$ cat src/rtl/iter_mul_div.sv
// Iterative multiply/divide unit for the multicycle MIPS core: MULT/MULTU/DIV/DIVU in WIDTH+1
// cycles via shift-add and restoring division on magnitudes, plus single-cycle MTHI/MTLO.
module iter_mul_div #(
    parameter int WIDTH = 32,
    parameter int CNT_W = 6
) (
    input  logic             clk,
    input  logic             rst,
    input  logic             start,
    input  logic [2:0]       op,
    input  logic [WIDTH-1:0] a,
    input  logic [WIDTH-1:0] b,
    output logic             busy,
    output logic             done,
    output logic             div_by_zero,
    output logic [WIDTH-1:0] hi,
    output logic [WIDTH-1:0] lo
);

    localparam logic [2:0] OP_MULT  = 3'b000;
    localparam logic [2:0] OP_MULTU = 3'b001;
    localparam logic [2:0] OP_DIV   = 3'b010;
    localparam logic [2:0] OP_DIVU  = 3'b011;
    localparam logic [2:0] OP_MTHI  = 3'b100;
    localparam logic [2:0] OP_MTLO  = 3'b101;

    typedef enum logic [1:0] {
        IDLE,
        MUL,
        DIV,
        FIX
    } state_t;

    state_t             state;
    logic [2*WIDTH-1:0] work;       // product accumulator, or {remainder, dividend/quotient}
    logic [WIDTH-1:0]   opB;
    logic [WIDTH-1:0]   origA;
    logic [CNT_W-1:0]   counter;
    logic               signQ;
    logic               signR;
    logic               isDiv;
    logic               divZero;

    logic               isSigned;
    logic               isDivOp;
    logic [WIDTH-1:0]   absA;
    logic [WIDTH-1:0]   absB;
    logic [WIDTH:0]     mulSum;
    logic [WIDTH:0]     divShift;
    logic [WIDTH:0]     divDiff;
    logic               lastIter;

    assign isSigned = (op == OP_MULT) || (op == OP_DIV);
    assign isDivOp  = (op == OP_DIV) || (op == OP_DIVU);
    assign absA     = (isSigned && a[WIDTH-1]) ? -a : a;
    assign absB     = (isSigned && b[WIDTH-1]) ? -b : b;

    // Multiplier bits leave through work[0]; partial sums enter from the top with their carry.
    assign mulSum   = {1'b0, work[2*WIDTH-1:WIDTH]} + (work[0] ? {1'b0, opB} : '0);
    assign divShift = {work[2*WIDTH-1:WIDTH], work[WIDTH-1]};
    assign divDiff  = divShift - {1'b0, opB};
    assign lastIter = (counter == CNT_W'(WIDTH - 1));

    always_ff @(posedge clk or negedge rst) begin
        if (!rst) begin
            state       <= IDLE;
            work        <= '0;
            opB         <= '0;
            origA       <= '0;
            counter     <= '0;
            signQ       <= 1'b0;
            signR       <= 1'b0;
            isDiv       <= 1'b0;
            divZero     <= 1'b0;
            busy        <= 1'b0;
            done        <= 1'b0;
            div_by_zero <= 1'b0;
            hi          <= '0;
            lo          <= '0;
        end else begin
            done <= 1'b0;
            case (state)
                IDLE: begin
                    if (start) begin
                        case (op)
                            OP_MULT, OP_MULTU, OP_DIV, OP_DIVU: begin
                                work        <= {{WIDTH{1'b0}}, absA};
                                opB         <= absB;
                                origA       <= a;
                                signQ       <= isSigned & (a[WIDTH-1] ^ b[WIDTH-1]);
                                signR       <= isSigned & a[WIDTH-1];
                                isDiv       <= isDivOp;
                                divZero     <= isDivOp && (b == '0);
                                counter     <= '0;
                                busy        <= 1'b1;
                                div_by_zero <= 1'b0;
                                state       <= isDivOp ? DIV : MUL;
                            end
                            OP_MTHI: begin
                                hi          <= a;
                                div_by_zero <= 1'b0;
                            end
                            OP_MTLO: begin
                                lo          <= a;
                                div_by_zero <= 1'b0;
                            end
                            default: ;
                        endcase
                    end
                end
                MUL: begin
                    work    <= {mulSum, work[WIDTH-1:1]};
                    counter <= counter + CNT_W'(1);
                    if (lastIter) state <= FIX;
                end
                DIV: begin
                    // Restoring step: keep the trial difference only when it did not borrow.
                    if (!divDiff[WIDTH])
                        work <= {divDiff[WIDTH-1:0], work[WIDTH-2:0], 1'b1};
                    else
                        work <= {divShift[WIDTH-1:0], work[WIDTH-2:0], 1'b0};
                    counter <= counter + CNT_W'(1);
                    if (lastIter) state <= FIX;
                end
                FIX: begin
                    if (!isDiv) begin
                        {hi, lo} <= signQ ? -work : work;
                    end else if (divZero) begin
                        hi          <= origA;
                        lo          <= '1;
                        div_by_zero <= 1'b1;
                    end else begin
                        hi <= signR ? -work[2*WIDTH-1:WIDTH] : work[2*WIDTH-1:WIDTH];
                        lo <= signQ ? -work[WIDTH-1:0] : work[WIDTH-1:0];
                    end
                    busy  <= 1'b0;
                    done  <= 1'b1;
                    state <= IDLE;
                end
                default: state <= IDLE;
            endcase
        end
    end

endmodule

$ cat config.mk
export PLATFORM = ihp-sg13g2
export DESIGN_NAME = iter_mul_div
export DESIGN_NICKNAME = d
export VERILOG_FILES = /design/src/rtl/iter_mul_div.sv
export SDC_FILE = /design/constraint.sdc
export NUM_CORES = 1
export LEC_CHECK = 0
export ABC_CLOCK_PERIOD_IN_PS = 2700
export BUFFER_PORTS_ARGS = -buffer_cell sg13g2_buf_2
export CAP_MARGIN = 15
export CORE_AREA = 24 24 261 264
export CTS_BUF_LIST = sg13g2_buf_4 sg13g2_buf_8 sg13g2_buf_16
export DETAILED_ROUTE_END_ITERATION = 6
export DIE_AREA = 0 0 285 288
export PLACE_DENSITY = 0.83
export SYNTH_ARGS = -nofsm -noshare
export SYNTH_HDL_FRONTEND = slang
export SYNTH_SLANG_ARGS = --single-unit
$ cat constraint.sdc
create_clock -name clk -period 2.7 [get_ports clk]
set_input_delay 0.405 -clock clk [delete_from_list [all_inputs] [get_ports clk]]
set_output_delay 0.405 -clock clk [all_outputs]
set_load 0.01 [all_outputs]
# [After elaboration in Yosys (flattened, before gate mapping)]
# Cells that the tools add are included.
[word_totals] ff_bits=207 elab_cells=101 input_bits=70
[classes] n_mux=37 n_bitwise=3 n_reduce_logical=22 n_addsub=8 eq_ne=17
[ops] op="2-to-1 mux 32 bit" n=13
[ops] op="2-to-1 mux 64 bit" n=4
[ops] op="case mux 64 bit (3 select lines)" n=1
[ops] op="negator 32 bit" n=4
[ops] op="case mux 32 bit (2 select lines)" n=2
[ops] op="negator 64 bit" n=1
[ops] op="adder 32 x 32 -> 33 bit" n=1
[ops] op="subtractor 33 x 32 -> 33 bit" n=1
[ops] op="logical NOT 32 bit" n=1
[ops] op="AND reduction 3 bit" n=7
[ops] op="2-to-1 mux 6 bit" n=2
[ops] op="case mux 6 bit (2 select lines)" n=1
[ops] op="2-to-1 mux 2 bit" n=4
[ops] op="!= test 2 x 1 -> 1 bit (second input constant)" n=4
[ops] op="!= test 2 bit (second input constant)" n=4
[ops] op="2-to-1 mux 1 bit" n=7
[ops] op="adder 6 x 1 -> 6 bit (second input constant)" n=1
[ops] op="== test 3 x 2 -> 1 bit (second input constant)" n=2
[ops] op="== test 3 bit (second input constant)" n=2
[ops] op="== test 6 x 5 -> 1 bit (second input constant)" n=1
[ops] op="case mux 2 bit (3 select lines)" n=1
[ops] op="OR reduction 6 bit" n=1
[ops] op="AND reduction 5 bit" n=1
[ops] op="== test 2 bit (second input constant)" n=2
[ops] op="other kinds (13)" n=19

# [Depth between registers and ports, before layout]
[depth] depth_word=7 depth_mapped=23 ltp_nobuf=17

# [Least setup slack after synthesis]
# Ideal clock, no wire load.
[synth_path] path_kind="reg-to-reg" startpoint="register work[0]" endpoint="register hi[25]" t_required_ns=2.572 setup_time_ns=0.128 path_stages_with_launch=23 synth_period_minus_slack_ns=2.902 slack_ns=-0.202 arrival_ns=2.774 n_path_buf=5 path_cell_list="dfrbpq_1 -> buf_8 -> or2_1 -> buf_4 -> nor4_2 -> nand4_1 -> buf_2 -> or3_1 -> or4_1 -> or4_1 -> nand2b_2 -> or4_1 -> or4_1 -> buf_2 -> nor3_2 -> nand2_2 -> o21ai_1 -> and3_2 -> buf_8 -> nand4_1 -> mux2_1 -> o21ai_1 -> a21oi_1"
[synth_between] elab_chain_len=4
[synth_lines] element="start: declaration" line="35" text="logic [2*WIDTH-1:0] work;"
[synth_lines] element="start signal: assignment" line="87" text="work <= {{WIDTH{1'b0}}, absA};"
[synth_lines] element="start signal: assignment" line="112" text="work <= {mulSum, work[WIDTH-1:1]};"
[synth_lines] element="start signal: assignment" line="119" text="work <= {divDiff[WIDTH-1:0], work[WIDTH-2:0], 1'b1};"
[synth_lines] element="negator 64 bit" line="127" text="{hi, lo} <= signQ ? -work : work;"
[synth_lines] element="2-to-1 mux 64 bit" line="127"
[synth_lines] element="2-to-1 mux 32 bit" line="126" text="if (!isDiv) begin"
[synth_lines] element="case mux 32 bit (2 select lines)" line="82" text="case (state)"
[synth_lines] element="end signal: assignment" line="127"
[synth_lines] element="end signal: assignment" line="129" text="hi <= origA;"
[synth_lines] element="end signal: assignment" line="133" text="hi <= signR ? -work[2*WIDTH-1:WIDTH] : work[2*WIDTH-1:WIDTH];"
[synth_lines] element="end: declaration" line="16" text="output logic [WIDTH-1:0] hi,"
# Every way passes these cells.
# A chain may end at the register's enable or synchronous reset.

# [Worst setup path after layout]
[layout_path] startpoint="register work[0]" endpoint="register hi[9]"
# The elaborated chain is that of the path after synthesis.

==> flow_metrics.py <==
metrics = {
    "outcome": {
        "status": "finished with violations",
        "violations": "setup timing",
    },
    "clocking": {
        "cts_made_buffers": 31,
        "root_buffer": "buf_8",
        "cts.path.max_buffers": 3,
        "cts_tree": "built",
        "clk_latency_ns": 0.31,
        "ctsHtreeMaxLevel": 2,
        "cts.hold.buffers_added": 0,
        "clk_pin_slew_worst_paths_ns": 0.03,
        "clock_sink_count": 207,
    },
    "global_routing": {
        "grt_pass1_wl_mm": 122,
        "grt_overflow_total": 0,
        "grt_pass1_vias": 17654,
        "grt_max_degree": 9,
        "grt_usage": 0.123,
        "antenna_found_initial": 0,
    },
    "sta": {
        "setup_viol": 43,
        "min_period_ns": 2.88,
        "maxSlewViolCount": 0,
        "hold_viol": 0,
        "tightest_slew_ns": 0.557,
        "period_share": 1.07,
        "layout_setup_ws_ns": -0.181,
        "drv_fanout": 0,
        "skew_ns": 0.0122,
        "relSlewSlack": 0.778,
        "hold-worst-slack_ns": 0.288,
        "fin_setup_tns_ns": -2.51,
        "max_freq_mhz": 347,
        "rsz0062_at_grt": "true",
    },
    "synthesis": {
        "synth_top_area_cell": "dfrbpq_1",
        "synth_cells": 2397,
        "syn_area_per_cell_um2": 12.9,
        "syn-num-nets": 2467,
        "synthDistinctLibCells": 36,
        "ys_top_cells_by_area": "dfrbpq_1 33%, xnor2_1 10%, o21ai_1 9.2%",
        "synth_warnings": 1,
        "seq_area_frac_synth": 0.328,
        "synth_top_area_share": 0.328,
        "ys_ff_latch": 207,
        "synthesis.area_mm2": 0.0309,
        "synthFlopType": "dfrbpq_1",
    },
    "drt": {
        "wl_mm": 80.9,
        "vias": 19057,
        "wl_metal4_mm": 7.63,
        "dr.max_layer_used": "Metal5",
        "wl_metal3_mm": 35.0,
        "via_per_inst": 6.88,
        "drc": 0,
        "drt_first_iter_violations": 1690,
        "ant_nets": 0,
        "routed_wire_length_per_instance_um": 29.2,
        "routedLengthmetal2_mm": 38.0,
        "drtPass1Iterations": 5,
    },
    "hold_path": {
        "min_path_type": "reg -> reg",
        "hp-start": "origA[26]$_DFFE_PN0P_",
    },
    "die": {
        "start_util": 0.558,
        "ioPinCount": 137,
        "die-height_um": 288,
        "rows": 62,
        "core_area_mm2": 0.0555,
        "dieArea_mm2": 0.0821,
        "tap_cells": 0,
        "die_x_um": 285,
    },
    "final_layout": {
        "final_cell_mix": "446 x buf_1, 313 x o21ai_1, 262 x nand2_1, 216 x xnor2_1, 198 x dfrbpq_1",
        "area_growth_pct": 15.3,
        "n_antenna_cell": 0,
        "nFillCells": 2830,
        "final_area_mm2": 0.0357,
        "finalNonFillerCells": 2770,
        "drive_gt1_frac": 0.115,
        "finalNetCount": 2839,
        "final_common_cell": "buf_1",
    },
    "setup_path": {
        "crit_chain": "or2_1, nor4_2, nand4_1, or3_1, or4_1, or4_1, nand2b_2, or4_1, or4_1, nor3_2, nand2_2, o21ai_1, and3_2, buf_1, nor2_2, xnor2_1, a221oi_1",
        "max_stage_delay_ns": 0.22,
        "cp.required_ns": 2.86,
        "cp_slowest_cell": "or4_1",
        "cp_max_fo": 4,
        "cp_common_cell": "or4_1",
        "crit_arrival_ns": 3.04,
        "worstSetupStartpoint": "work[0]$_DFFE_PN0P_",
        "criticalPathCategory": "reg -> reg",
        "reg2reg_from": "work[0]$_DFFE_PN0P_",
        "end_kind": "flop",
        "crit_path_start_kind": "flop",
    },
    "pwr": {
        "leakage_nw": 1460,
        "max-vdd-ir-drop_uv": 13800,
        "powerDensity_mw_per_mm2": 528,
    },
    "placement": {
        "portBuffers": 136,
        "place_ws_ns": -0.321,
        "place.gp.congestion": 0.539,
        "place_inst": 2690,
        "placed_area_mm2": 0.0334,
        "hpwlAfterDp_mm": 63.8,
    },
    "job": {
        "maxCapViolCount": 0,
    },
}
## critical path, delay by kind of cell (launching register included)
kind,cells,cell delay (ns)
flip-flops,1,0.18
XOR/XNOR,1,0.14
buffers and inverters,1,0.09
AO/OA/AOI/OAI,2,0.28
AND/OR/NAND/NOR,13,2.02
## cell type report
| class | instances | area [um2] | area share |
|---|---|---|---|
| Clock buffer | 33 | 1390 | 0.0389 |
| Clock inverter | 1 | 5.44 | 0.000153 |
| Inverter | 120 | 655 | 0.0184 |
| Multi-Input combinational cell | 1781 | 18300 | 0.514 |
| Sequential cell | 207 | 10200 | 0.285 |
| Timing Repair Buffer | 628 | 5140 | 0.144 |
## power by group
part / internal [mW] / switching, mW / total (mW)
registers: 6.03 / 0.764 / 6.79
clock network: 1.63 / 0.951 / 2.59
logic: 4.09 / 5.34 / 9.43
## sequential cells by signal (all words and copies together), names as in the netlist
| signal | count |
|---|---|
| signR | 1 |
| work | 64 |
| divZero | 1 |
| isDiv | 1 |
| state | 2 |
| lo | 32 |
| signQ | 1 |
| busy | 1 |
| div_by_zero | 1 |
| hi | 32 |
| counter | 6 |
| origA | 32 |
| opB | 32 |
| done | 1 |
## cells in the mapped netlist, types with 9 or more instances
cell      count
o21ai_1     313
nand2_1     269
buf_1       257
xnor2_1     216
dfrbpq_1    207
nor2_1      201
a21oi_1     150
inv_1       120
a221oi_1     90
a22oi_1      77
nand2b_1     67
a21o_1       55
and2_1       49
nand3_1      48
nor3_1       47
nor2b_1      42
xor2_1       42
buf_2        25
or2_1        19
nand4_1      18
nor4_1       17
or4_1        10
and3_1        9
## worst paths after layout
path                                          to  slack (ns)  depth (start not counted)
max in group asynchronous     lo[10]$_DFFE_PN0P_        1.52                          5
min                        origA[26]$_DFFE_PN0P_        0.29                          2
max                            hi[9]$_DFFE_PN0P_       -0.18                         17
min in group asynchronous  origA[25]$_DFFE_PN0P_        0.52                          2
max reg2reg                    hi[9]$_DFFE_PN0P_       -0.18                         17
min reg2reg                origA[26]$_DFFE_PN0P_        0.29                          2
## layer usage
metal | track usage | up-vias
Metal5 | 0.000293 | -
Metal4 | 0.00744 | 31
Metal3 | 0.192 | 1227
Metal2 | 0.303 | 8791
Metal1 | - | 9008
## timing repair
| action | CTS | global route |
|---|---|---|
| setup buffers | 16 | 30 |
| endpoints found under the setup margin | 58 | 76 |
| pin swaps | 27 | 72 |
| gates resized for setup | 18 | 92 |
## through the flow
stage                     power (mW)  utilization
final                           18.8        0.643
after global routing            19.8        0.643
after CTS                       18.0        0.630
after detailed placement        15.3        0.601
after global placement          15.0        0.601
after floorplan                 12.7            -
## cells by family after synthesis
kind of cell / share of synthesized area
DFF: 0.328
xor gates and xnor gates: 0.121
AOI/OAI and AO/OA: 0.228
and+or+nand+nor: 0.227
buffers and inverters: 0.0926
muxes: 0.00352
(Power assumes the default switching activity.)
